**src/rtl/fir2d_pkg.sv**
```systemverilog
// Shared definitions for the 2D FIR phase sequencer and the tap-control
// decoder that consumes its phase code.
//   PHASE_W        width of the phase code bus
//   PHASE_LAST_DEF default final phase code of a sweep
//   state_e        sequencer FSM states
package fir2d_pkg;

  localparam int PHASE_W        = 4;
  localparam int PHASE_LAST_DEF = 15;

  typedef enum logic [1:0] {
    IDLE  = 2'd0,
    RUN   = 2'd1,
    FLUSH = 2'd2
  } state_e;

endpackage

```
**src/rtl/modn_cnt.sv**
```systemverilog
// Modulo-N counter with enable, synchronous clear and terminal flag.
//   clk, rst_n  clock, async active-low reset
//   clr         synchronous clear to 0 (priority over en)
//   en          advance by one, wrapping N-1 -> 0
//   cnt         current count
//   last        count is at N-1 (the next enabled step wraps)
module modn_cnt #(
  parameter int N = 8,
  parameter int W = (N > 1) ? $clog2(N) : 1
) (
  input  logic         clk,
  input  logic         rst_n,
  input  logic         clr,
  input  logic         en,
  output logic [W-1:0] cnt,
  output logic         last
);

  logic [W-1:0] cnt_q, cnt_d;

  assign last = (cnt_q == W'(N - 1));
  assign cnt  = cnt_q;

  always_comb begin
    cnt_d = cnt_q;
    if (clr)
      cnt_d = '0;
    else if (en)
      cnt_d = last ? '0 : cnt_q + W'(1);
  end

  always_ff @(posedge clk or negedge rst_n) begin
    if (!rst_n)
      cnt_q <= '0;
    else
      cnt_q <= cnt_d;
  end

endmodule

```
**src/rtl/fir2d_phase_seq.sv**
```systemverilog
// Pixel sequencer for the 2D FIR datapath. Accepts one pixel per handshake,
// sweeps the phase code 0..PHASE_LAST for it, tracks column/row, and issues
// FLUSH_PIX zero-data padding sweeps after the last pixel of a frame.
//   clk, rst_n           clock, async active-low reset
//   clr                  synchronous abort to IDLE with counters zeroed
//   in_valid/in_data     pixel offer; in_ready accepts
//   adv                  advance enable, 0 freezes everything
//   phase, phase_vld     phase code to the tap-control decoder
//   pix_data, pix_ld     latched pixel and its load pulse (aligned with phase 0)
//   pad                  current sweep is padding
//   col, row             position of the current sweep
//   frame_done           pulse on the final phase of the final flush sweep
//
// state | meaning
// IDLE  | waiting for a pixel, in_ready follows adv
// RUN   | sweeping a real pixel; back-to-back accept at the final phase
// FLUSH | sweeping zero padding after the last pixel of a frame
module fir2d_phase_seq
  import fir2d_pkg::*;
#(
  parameter int DW         = 8,
  parameter int IMG_W      = 8,
  parameter int IMG_H      = 8,
  parameter int PHASE_LAST = PHASE_LAST_DEF,
  parameter int FLUSH_PIX  = 2
) (
  input  logic                     clk,
  input  logic                     rst_n,
  input  logic                     clr,
  input  logic                     in_valid,
  input  logic [DW-1:0]            in_data,
  output logic                     in_ready,
  input  logic                     adv,
  output logic [PHASE_W-1:0]       phase,
  output logic                     phase_vld,
  output logic [DW-1:0]            pix_data,
  output logic                     pix_ld,
  output logic                     pad,
  output logic [$clog2(IMG_W)-1:0] col,
  output logic [$clog2(IMG_H)-1:0] row,
  output logic                     frame_done
);

  localparam int COL_W = $clog2(IMG_W);
  localparam int ROW_W = $clog2(IMG_H);
  localparam int FL_N  = (FLUSH_PIX > 0) ? FLUSH_PIX : 1;
  localparam int FL_W  = (FL_N > 1) ? $clog2(FL_N) : 1;
  localparam logic [PHASE_W-1:0] PH_LAST = PHASE_W'(PHASE_LAST);

  state_e               state_q, state_d;
  logic [PHASE_W-1:0]   phase_q, phase_d;
  logic [DW-1:0]        pix_data_q, pix_data_d;
  logic                 pix_ld_q, pix_ld_d;

  logic                 col_en, fl_en;
  logic                 col_last, row_last, fl_last;
  logic                 sweep_end, last_pix, accept;
  logic [FL_W-1:0]      fl_cnt_unused;

  // Only the terminal flag of the flush count drives any logic.
  modn_cnt #(.N(IMG_W), .W(COL_W)) u_col (
    .clk(clk), .rst_n(rst_n), .clr(clr), .en(col_en),
    .cnt(col), .last(col_last)
  );

  modn_cnt #(.N(IMG_H), .W(ROW_W)) u_row (
    .clk(clk), .rst_n(rst_n), .clr(clr), .en(col_en && col_last),
    .cnt(row), .last(row_last)
  );

  modn_cnt #(.N(FL_N), .W(FL_W)) u_flush (
    .clk(clk), .rst_n(rst_n), .clr(clr), .en(fl_en),
    .cnt(fl_cnt_unused), .last(fl_last)
  );

  assign sweep_end = adv && (phase_q == PH_LAST);
  assign last_pix  = col_last && row_last;

  // The last pixel of a frame never chains into another accept; the frame
  // either flushes or drops to IDLE first.
  assign in_ready = !clr && adv &&
                    ((state_q == IDLE) ||
                     (state_q == RUN && phase_q == PH_LAST && !last_pix));
  assign accept   = in_valid && in_ready;

  always_comb begin
    state_d    = state_q;
    phase_d    = phase_q;
    pix_data_d = pix_data_q;
    pix_ld_d   = 1'b0;
    col_en     = 1'b0;
    fl_en      = 1'b0;
    frame_done = 1'b0;

    if (clr) begin
      state_d    = IDLE;
      phase_d    = '0;
      pix_data_d = '0;
    end else begin
      case (state_q)
        IDLE: begin
          if (accept) begin
            state_d    = RUN;
            phase_d    = '0;
            pix_data_d = in_data;
            pix_ld_d   = 1'b1;
          end
        end
        RUN: begin
          if (sweep_end) begin
            col_en  = 1'b1;
            phase_d = '0;
            if (last_pix) begin
              if (FLUSH_PIX == 0) begin
                state_d    = IDLE;
                frame_done = 1'b1;
              end else begin
                state_d    = FLUSH;
                pix_data_d = '0;
              end
            end else if (accept) begin
              pix_data_d = in_data;
              pix_ld_d   = 1'b1;
            end else begin
              state_d = IDLE;
            end
          end else if (adv) begin
            phase_d = phase_q + PHASE_W'(1);
          end
        end
        FLUSH: begin
          if (sweep_end) begin
            fl_en   = 1'b1;
            phase_d = '0;
            if (fl_last) begin
              state_d    = IDLE;
              frame_done = 1'b1;
            end
          end else if (adv) begin
            phase_d = phase_q + PHASE_W'(1);
          end
        end
        default: state_d = IDLE;
      endcase
    end
  end

  always_ff @(posedge clk or negedge rst_n) begin
    if (!rst_n) begin
      state_q    <= IDLE;
      phase_q    <= '0;
      pix_data_q <= '0;
      pix_ld_q   <= 1'b0;
    end else begin
      state_q    <= state_d;
      phase_q    <= phase_d;
      pix_data_q <= pix_data_d;
      pix_ld_q   <= pix_ld_d;
    end
  end

  assign phase     = phase_q;
  assign phase_vld = (state_q != IDLE);
  assign pad       = (state_q == FLUSH);
  assign pix_data  = pix_data_q;
  assign pix_ld    = pix_ld_q;

endmodule

```
**config.mk**
```make
export PLATFORM = ihp-sg13g2
export DESIGN_NAME = fir2d_phase_seq
export DESIGN_NICKNAME = d
export VERILOG_FILES = /design/src/rtl/fir2d_pkg.sv /design/src/rtl/modn_cnt.sv /design/src/rtl/fir2d_phase_seq.sv
export SDC_FILE = /design/constraint.sdc
export NUM_CORES = 1
export LEC_CHECK = 0
export ABC_AREA = 1
export BUFFER_PORTS_ARGS = -buffer_cell sg13g2_buf_1
export CAP_MARGIN = 40
export CORE_UTILIZATION = 45
export CTS_BUF_LIST = sg13g2_buf_8
export DETAILED_ROUTE_END_ITERATION = 16
export PLACE_DENSITY_LB_ADDON = 0.25
export SLEW_MARGIN = 10
export SYNTH_ARGS = -nofsm -noshare
export SYNTH_HDL_FRONTEND = slang
export SYNTH_SLANG_ARGS = --single-unit
```
**constraint.sdc**
```tcl
create_clock -name clk -period 2.5 [get_ports clk]
set_input_delay 0.25 -clock clk [delete_from_list [all_inputs] [get_ports clk]]
set_output_delay 0.25 -clock clk [all_outputs]
set_load 0.01 [all_outputs]
```
# After elaboration in Yosys (flattened, before gate mapping)
# Index checks and enable logic that the tools add are counted.
# word_totals
word_cells	85
out_inout_bits	23
register_bits	22
input_bits	13
# op_classes
n_eq_ne	11
muxes	41
add_sub_neg	4
reduce_logical	22
# ops
op	count
$mux 8	4
$mux 3	6
$mux 1	16
$mux 4	4
$pmux 8 s2	1
$mux 2	7
$logic_and 1x1->1	8
$pmux 4 s2	1
$reduce_bool 2->1	4
$add 3x1->3 const B	2
$eq 3x3->1 const B	2
$ne 3x2->1 const B	2
$ne 3x3->1 const B	2
$pmux 2 s3	1
$reduce_bool 3->1	2
$reduce_and 5->1	1
$add 4x1->4 const B	1
$eq 4x4->1 const B	1
$ne 4x1->1 const B	1
$ne 4x4->1 const B	1
$reduce_and 3->1	1
$eq 2x1->1 const B	1
$eq 2x2->1 const B	1
$logic_not 1->1	2
other kinds (6)	6

# Depth between registers and ports, before layout
# Gate-level depths: netlist of run 1.
# logic_depth
word_depth	12
depth_mapped	11
mapped_depth_nobuf	11

# Modules after synthesis
# A second synthesis of run 1 with hierarchy kept.
# hier_totals
cells_unflattened	151
hier_area_um2	2155.4
# by_module_without_submodules
mod	cells_per_inst	seq_area_each_um2	area_per_inst_um2	n_inst
fir2d_phase_seq	106	734.8	1504.1	1
modn_cnt (u_col ...)	19	147.0	274.0	2
modn_cnt (u_flush)	7	49.0	103.4	1

# Worst setup path after synthesis of run 1
# No wires, ideal clock.
# synth_timing
kind	register -> register
from	reg phase_q[0] (netlist: phase[0])
to	reg state_q[0]
stages_incl_launch_ff	10
n_path_buf	1
required_time_ns	2.380
setup_ns	0.120
arrival_time_ns	1.036
synth_period_minus_slack_ns	1.156
setup_slack_ns	1.344
path_cell_list	dfrbpq_1 > nand3_1 > nor3_2 > nand3_1 > nand2_2 > nand2_2 > inv_2 > buf_8 > nand4_1 > nand2_1
# synth_between
elab_chain_len	8
elab_cells_between_ends	12
cone_classes	5 x eq/ne; 7 x reduce/logical
# synth_rtl
item	line_no	source
start, declared	fir2d_phase_seq.sv:51	logic [PHASE_W-1:0] phase_q, phase_d;
start signal, assigned	fir2d_phase_seq.sv:156	phase_q <= phase_d;
$eq 4x4->1 *	fir2d_phase_seq.sv:83	(state_q == RUN && phase_q == PH_LAST && !last_pix));
$logic_and 1x1->1 * (2 in series)	fir2d_phase_seq.sv:83	
$logic_or 1x1->1 *	fir2d_phase_seq.sv:82	((state_q == IDLE) ||
$logic_and 1x1->1 *	fir2d_phase_seq.sv:81	assign in_ready = !clr && adv &&
via in_ready	fir2d_phase_seq.sv:32	output logic in_ready,
$logic_and 1x1->1 *	fir2d_phase_seq.sv:84	assign accept = in_valid && in_ready;
$ne 4x4->1 (no source line) or $ne 3x3->1 (tied branches)	-	
$reduce_and 5->1 (no source line) *	-	
end signal, assigned	fir2d_phase_seq.sv:155	state_q <= state_d;
end, declared	fir2d_phase_seq.sv:50	state_e state_q, state_d;
# Mark *: on every way through the listed nets, which the timed path passes. The rest lies on a longest branch.
# A chain may end at the register's enable or synchronous reset.

# Worst setup path in the final report of run 1
# layout_timing
from	reg state_q[0]
to	reg pix_data_q[1] (netlist: pix_data[1])
# layout_between
elab_chain_len	11
elab_cells_between_ends	15
cone_classes	2 x eq/ne; 5 x mux; 8 x reduce/logical
# layout_rtl
item	line_no	source
$eq 2x1->1	fir2d_phase_seq.sv:83, fir2d_phase_seq.sv:100	
$logic_and 1x1->1 (2 in series)	fir2d_phase_seq.sv:83	
$logic_or 1x1->1	fir2d_phase_seq.sv:82	
$logic_and 1x1->1	fir2d_phase_seq.sv:81	
$logic_and 1x1->1	fir2d_phase_seq.sv:84	
$mux 8 (3 in series)	-	
$pmux 8 s2	fir2d_phase_seq.sv:100	case (state_q)
$mux 8	fir2d_phase_seq.sv:95	if (clr) begin
end signal, assigned	fir2d_phase_seq.sv:157	pix_data_q <= pix_data_d;
end, declared	fir2d_phase_seq.sv:52	logic [DW-1:0] pix_data_q, pix_data_d;
# Parallel ways exist; a longest one is shown, timed or not. The select of a mux whose other input is x is not followed.

==> results of run 1 <==
[placed cells by master (no fill, tap or decap)]
| cell type | instances |
|---|---|
| nand4_1 | 2 |
| inv_1 | 22 |
| dfrbpq_1 | 22 |
| nor3_1 | 2 |
| o21ai_1 | 18 |
| nand2b_1 | 3 |
| nor2_2 | 2 |
| a21o_1 | 1 |
| nand3_1 | 7 |
| nand2_2 | 4 |
| nor3_2 | 1 |
| buf_1 | 39 |
| buf_8 | 5 |
| inv_4 | 1 |
| nor2b_1 | 1 |
| inv_2 | 2 |
| nor2_1 | 7 |
| nand2_1 | 23 |
| a21oi_1 | 17 |
[cells in the mapped netlist]
cell       n  area, sq um
a21o_1     1         12.7
a21oi_1   17          154
buf_8      1         23.6
dfrbpq_1  22         1080
inv_1     20          109
inv_2      2         14.5
inv_4      1         10.9
nand2_1   23          167
nand2_2    4         43.5
nand2b_1   3         27.2
nand3_1    7         63.5
nand4_1    2         21.8
nor2_1     7         50.8
nor2_2     2         21.8
nor2b_1    1         9.07
nor3_1     2         18.1
nor3_2     1         16.3
o21ai_1   18          163
[sequential cells by signal, indices dropped and copies added (netlist names)]
name         cells
pix_ld           1
state_q          2
pix_data         8
phase            4
u_col.cnt        3
u_flush.cnt      1
u_row.cnt        3
[layout make-up]
cell class | instances | area share (%)
inverters | 23 | 5.61
multi-input cells | 88 | 32.1
flip-flops and latches | 22 | 45.0
clock inverters | 2 | 0.455
repair buffers | 39 | 11.8
clock buffers | 5 | 4.93
[power groups by stage]
stage | clock network, mW | registers (mW) | logic, mW
after detailed placement | 0 | 0.496 | 0.0422
after global placement | 0 | 0.496 | 0.0409
after CTS | 0.243 | 0.491 | 0.0424
after floorplan | 0 | 0.497 | 0.0204
after global routing | 0.259 | 0.492 | 0.0476
final | 0.239 | 0.491 | 0.0414
[final timing paths]
path | endpoint | slack (ns) | depth (start not counted)
max | pix_data[1]$_DFFE_PN0P_ | 1.04 | 12
min in group asynchronous | pix_data[7]$_DFFE_PN0P_ | 0.45 | 1
min reg2reg | u_row.cnt[1]$_DFFE_PN0P_ | 0.30 | 2
max in group asynchronous | pix_data[0]$_DFFE_PN0P_ | 1.76 | 2
max reg2reg | pix_data[1]$_DFFE_PN0P_ | 1.04 | 12
min | pix_data[2]$_DFFE_PN0P_ | 0.27 | 3
[worst max-delay path, cell delays in order (launching register included)]
cell	delay, ns
dfrbpq_1	0.23
inv_4	0.05
nor2_2	0.08
inv_1	0.06
nor2_1	0.12
nand3_1	0.12
nand2_2	0.07
nand2_2	0.06
inv_2	0.06
buf_1	0.15
buf_1	0.18
o21ai_1	0.08
a21oi_1	0.07
[kinds of logic after synthesis]
logic type | share of synthesized area (%)
buffers and inverters | 7.87
flip-flops | 53.8
AND/OR/NAND/NOR | 21.9
AO/OA/AOI/OAI | 16.5
[per-stage QoR]
| stage | power (mW) | cell area [sq um] | utilization [%] | instances | hold WS (ns) |
|---|---|---|---|---|---|
| 3_5_place_dp | 0.538 | 2260 | 53.2 | 172 | 0.297 |
| 3_3_place_gp | 0.536 | 2260 | 53.2 | 172 | 0.283 |
| 5_1_grt | 0.798 | 2390 | 56.2 | 179 | 0.272 |
| 2_1_floorplan | 0.518 | 2000 | - | 134 | 0.293 |
| 6_report | 0.772 | 2390 | 56.2 | 179 | 0.270 |
| 4_1_cts | 0.777 | 2390 | 56.2 | 179 | 0.267 |
[per-layer routing]
metal / routed length [microns] / track usage [%] / up-vias
Metal1: - / - / 541
Metal2: 2140 / 16.1 / 422
Metal3: 1560 / 7.64 / 28
Metal4: 151 / 0 / 0
Metal5: 0 / 0 / -
==> results.cfg, run 1 <==
[route]
route.detailed.drc = 0
dr.pass1.iters = 4
final_antenna_net_count = 0
vias_per_cell = 5.54
drt-total-wl_microns = 3850
wire_per_inst_microns = 21.5
drtIter0Drc = 54
vias = 991

[flow_run]
max_cap_violations = 0

[clocking]
root_buffer = buf_8
cts_tree = built
cts_resized = 0
clk_path_buf_depth = 2
clkLatencyLatePin_ns = 0.14
postCtsHoldBufs = 0
cts_made_buffers = 5
path_clk_slew_ns = 0.03
post-cts-setup-buffers = 0
clock_sinks = 22
cts_max_level = 2

[worst_setup_path]
setup.worst_path.class = flip-flop to flip-flop
crit_required_ns = 2.51
cp.arrival_ns = 1.47
regToRegStartpoint = state_q[0]$_DFFE_PN0P_
cp-end-kind = flip-flop
cp_max_fo = 8
startpoint = state_q[0]$_DFFE_PN0P_
cp-start-kind = flip-flop

[sta]
finClkSkew_ns = 0.00224
setup_viol = 0
worst_pin_slew_ns = 0.234
maxSlewHeadroom_pct = 90.7
slew_viol_final = 0
fin_crit_sh_pct = 58.4
drv_fanout = 0
finalSetupTns_ns = 0
hold_viol_final = 0
rsz0062_at_grt = false
max_freq_mhz = 685
worst_slack_ns = 1.04
fin_crit_ns = 1.46

[floorplanning]
nWellTaps = 0
row_count = 17
dieHeight_microns = 102
io_pins = 36
die_w_microns = 102
die_area_sq_mm = 0.0104
core_sq_mm = 0.00426
initial_utilization_pct = 47.1

[placed_design]
dp_hpwl_microns = 3090
io_buffers = 35
gp_congestion = 0.484
post-place-ws_ns = 1.08

[layout]
diodes = 0
seqCellArea_sq_mm = 0.00108
drive_gt1_share_pct = 8.38
fillers = 261
nNetsFinal = 192
area_growth_pct = 19.4
multi_input_area_sq_um = 769

[status]
status = finished, final reports clean

[synthesis]
ys_seq_area_share_pct = 53.8
synth_warnings = 1
synthCells = 134
ys_ff_latch = 22
syn-cell-area_sq_mm = 0.00200
syn-num-nets = 147
synthDistinctLibCells = 18
syn_area_per_cell_sq_um = 15.0

[grt]
grt_overflow = 0
grt_pass1_vias = 1004
grt_max_degree = 9
grt_use_total_pct = 5.62
antenna_found_initial = 0
grt_pass1_wl_microns = 6290

[pwr]
power_density_mw_per_mm2 = 323
power.switching_mw = 0.121
leakage_nw = 122
combPwrFrac_pct = 5.4
peakVddDrop_mv = 2.61
netSwitchingFraction_pct = 15.7
clkPwrFrac_pct = 31.0
seqPwrFrac_pct = 63.7
power.internal_mw = 0.651

[min_path]
min_path_type = input port to flip-flop
worstHoldStart = in_data[2]
(Power assumes the default switching activity.)
==> inputs of run 2 (changes only) <==
==> constraint.sdc (replaced) <==
create_clock -name clk -period 1.51 [get_ports clk]
set_input_delay 0.151 -clock clk [delete_from_list [all_inputs] [get_ports clk]]
set_output_delay 0.151 -clock clk [all_outputs]
set_load 0.01 [all_outputs]
==> run 2 against run 1 <==
Via count rose by 3.1%. Sequential power increased by 66%. Clock-buffer cell count stayed put. Highest routed layer unchanged. Design area grew 0.61%. Critical path type unchanged. Clock power up 65%. Clock skew barely moved. Combinational power up 72%. Critical endpoint is now pix_data[6]$_DFFE_PN0P_. Global-route usage grew 0.21 points. Cell count rose by 1.1%. Worst hold slack lost 0.10 ns.
==> results.cfg, run 2 (synthesis gave the netlist of run 1 again) <==
[status]
status = finished, final reports clean

[grt]
grt_max_degree = 9
grt_overflow = 0
grt_use_total_pct = 5.83
grt_pass1_wl_microns = 6640
grt_pass1_vias = 1082
antenna_found_initial = 0

[sta]
fin_crit_ns = 1.32
worst_pin_slew_ns = 0.224
drv_fanout = 0
finalSetupTns_ns = 0
setup_viol = 0
rsz0062_at_grt = false
finClkSkew_ns = 0.00219
hold_viol_final = 0
max_freq_mhz = 756
slew_viol_final = 0
fin_crit_sh_pct = 87.6
maxSlewHeadroom_pct = 91.1

[layout]
drive_gt1_share_pct = 8.29
nNetsFinal = 194
stdcell_area_sq_mm = 0.00241
multi_input_area_sq_um = 769
layout.cells.non_filler = 181
final_util_pct = 56.6
diodes = 0
area_growth_pct = 20.1
fillers = 242
mostFrequentLayoutCells = buf_1 (41), nand2_1 (23), inv_1 (22), dfrbpq_1 (22), o21ai_1 (18)
layout_commonest_cell = buf_1
seqCellArea_sq_mm = 0.00108
largest_reg_flops = 8

[placed_design]
gp_congestion = 0.483
place_area_sq_mm = 0.00228
dp_cells = 174
io_buffers = 35
dp_hpwl_microns = 3130

[worst_setup_path]
cp-end-kind = flip-flop
cp_cell_sequence = nand3_1 > nor3_2 > nand3_1 > nand2_2 > nand2_2 > inv_2 > buf_1 > o21ai_1 > a21oi_1
regToRegStartpoint = phase[0]$_DFFE_PN0P_
crit_required_ns = 1.52
critical_path_depth = 9
cp.arrival_ns = 1.34
endpoint = pix_data[6]$_DFFE_PN0P_
cp_slowest_cell = dfrbpq_1
r2r_cells = 9
rr_endpoint = pix_data[6]$_DFFE_PN0P_
max_stage_delay_ns = 0.22
worst-path-buf-inv = 2
cp_max_fo = 7
reg2reg_slack_ns = 0.19
cp-start-kind = flip-flop
setup.worst_path.class = flip-flop to flip-flop
startpoint = phase[0]$_DFFE_PN0P_
crit_family = simple AND/OR/NAND/NOR gates

[pwr]
power_density_mw_per_mm2 = 532
leakage_nw = 125
peakVddDrop_mv = 4.81

[floorplanning]
row_count = 17
core_sq_mm = 0.00426
dieHeight_microns = 102
initial_utilization_pct = 47.1
nWellTaps = 0
die_w_microns = 102
io_pins = 36
die_area_sq_mm = 0.0104

[route]
drt-total-wl_microns = 3880
drtIter0Drc = 67
wire_per_inst_microns = 21.5
vias_per_cell = 5.65
final_antenna_net_count = 0
route.detailed.drc = 0
dr.pass1.iters = 4
vias = 1022

[clocking]
clock_sinks = 22
postCtsHoldBufs = 0
cts_max_level = 2
cts_tree = built
clk_path_buf_depth = 2
clkLatencyLatePin_ns = 0.14
path_clk_slew_ns = 0.03
root_buffer = buf_8
post-cts-setup-buffers = 0
cts_resized = 0
cts_made_buffers = 5

[min_path]
min_path_type = input port to flip-flop

[flow_run]
max_cap_violations = 0
[run 2: report_power, final]
group	switching (mW)	total, mW	internal [mW]
logic	0.0488	0.0711	0.0223
registers	0.00586	0.814	0.808
clock network	0.147	0.395	0.248
total	0.202	1.28	1.08
[run 2: metal layers]
layer | track usage (%) | up-vias | share of wire [%] | wire length, microns
Metal2 | 16.3 | 454 | 58 | 2270
Metal4 | 0 | 0 | 1.4 | 53
Metal5 | 0 | - | 0 | 0
Metal1 | - | 546 | - | -
Metal3 | 8.22 | 22 | 40 | 1560
[run 2: stage by stage]
stage | total power, mW | worst slack, ns | hold slack (ns)
floorplan | 0.857 | 0.354 | 0.210
global placement | 0.889 | 0.291 | 0.282
detailed placement | 0.892 | 0.193 | 0.286
CTS | 1.29 | 0.181 | 0.164
global route | 1.32 | 0.0197 | 0.176
finish | 1.28 | 0.188 | 0.170
[run 2: tightest hold or removal path: stages]
cell and delay [ns]:
buf_1 0.05, inv_1 0.03, a21oi_1 0.05
[run 2: cell type report]
| type | count | share of cell area, % |
|---|---|---|
| Sequential cell | 22 | 44.8 |
| Clock buffer | 5 | 4.90 |
| Multi-Input combinational cell | 88 | 32.0 |
| Timing Repair Buffer | 41 | 12.4 |
| Inverter | 23 | 5.58 |
| Clock inverter | 2 | 0.452 |
[run 2: how the worst min path moves through the flow]
stage	start	to	slack [ns]	cells after the start
after floorplan	clr	u_col.cnt[1]$_DFFE_PN0P_	0.21	1
after global placement	u_row.cnt[1]$_DFFE_PN0P_	u_row.cnt[1]$_DFFE_PN0P_	0.28	2
after detailed placement	u_row.cnt[1]$_DFFE_PN0P_	u_row.cnt[1]$_DFFE_PN0P_	0.29	2
after CTS	in_data[4]	pix_data[4]$_DFFE_PN0P_	0.16	3
after global routing	in_data[1]	pix_data[1]$_DFFE_PN0P_	0.18	3
final	in_data[2]	pix_data[2]$_DFFE_PN0P_	0.17	3
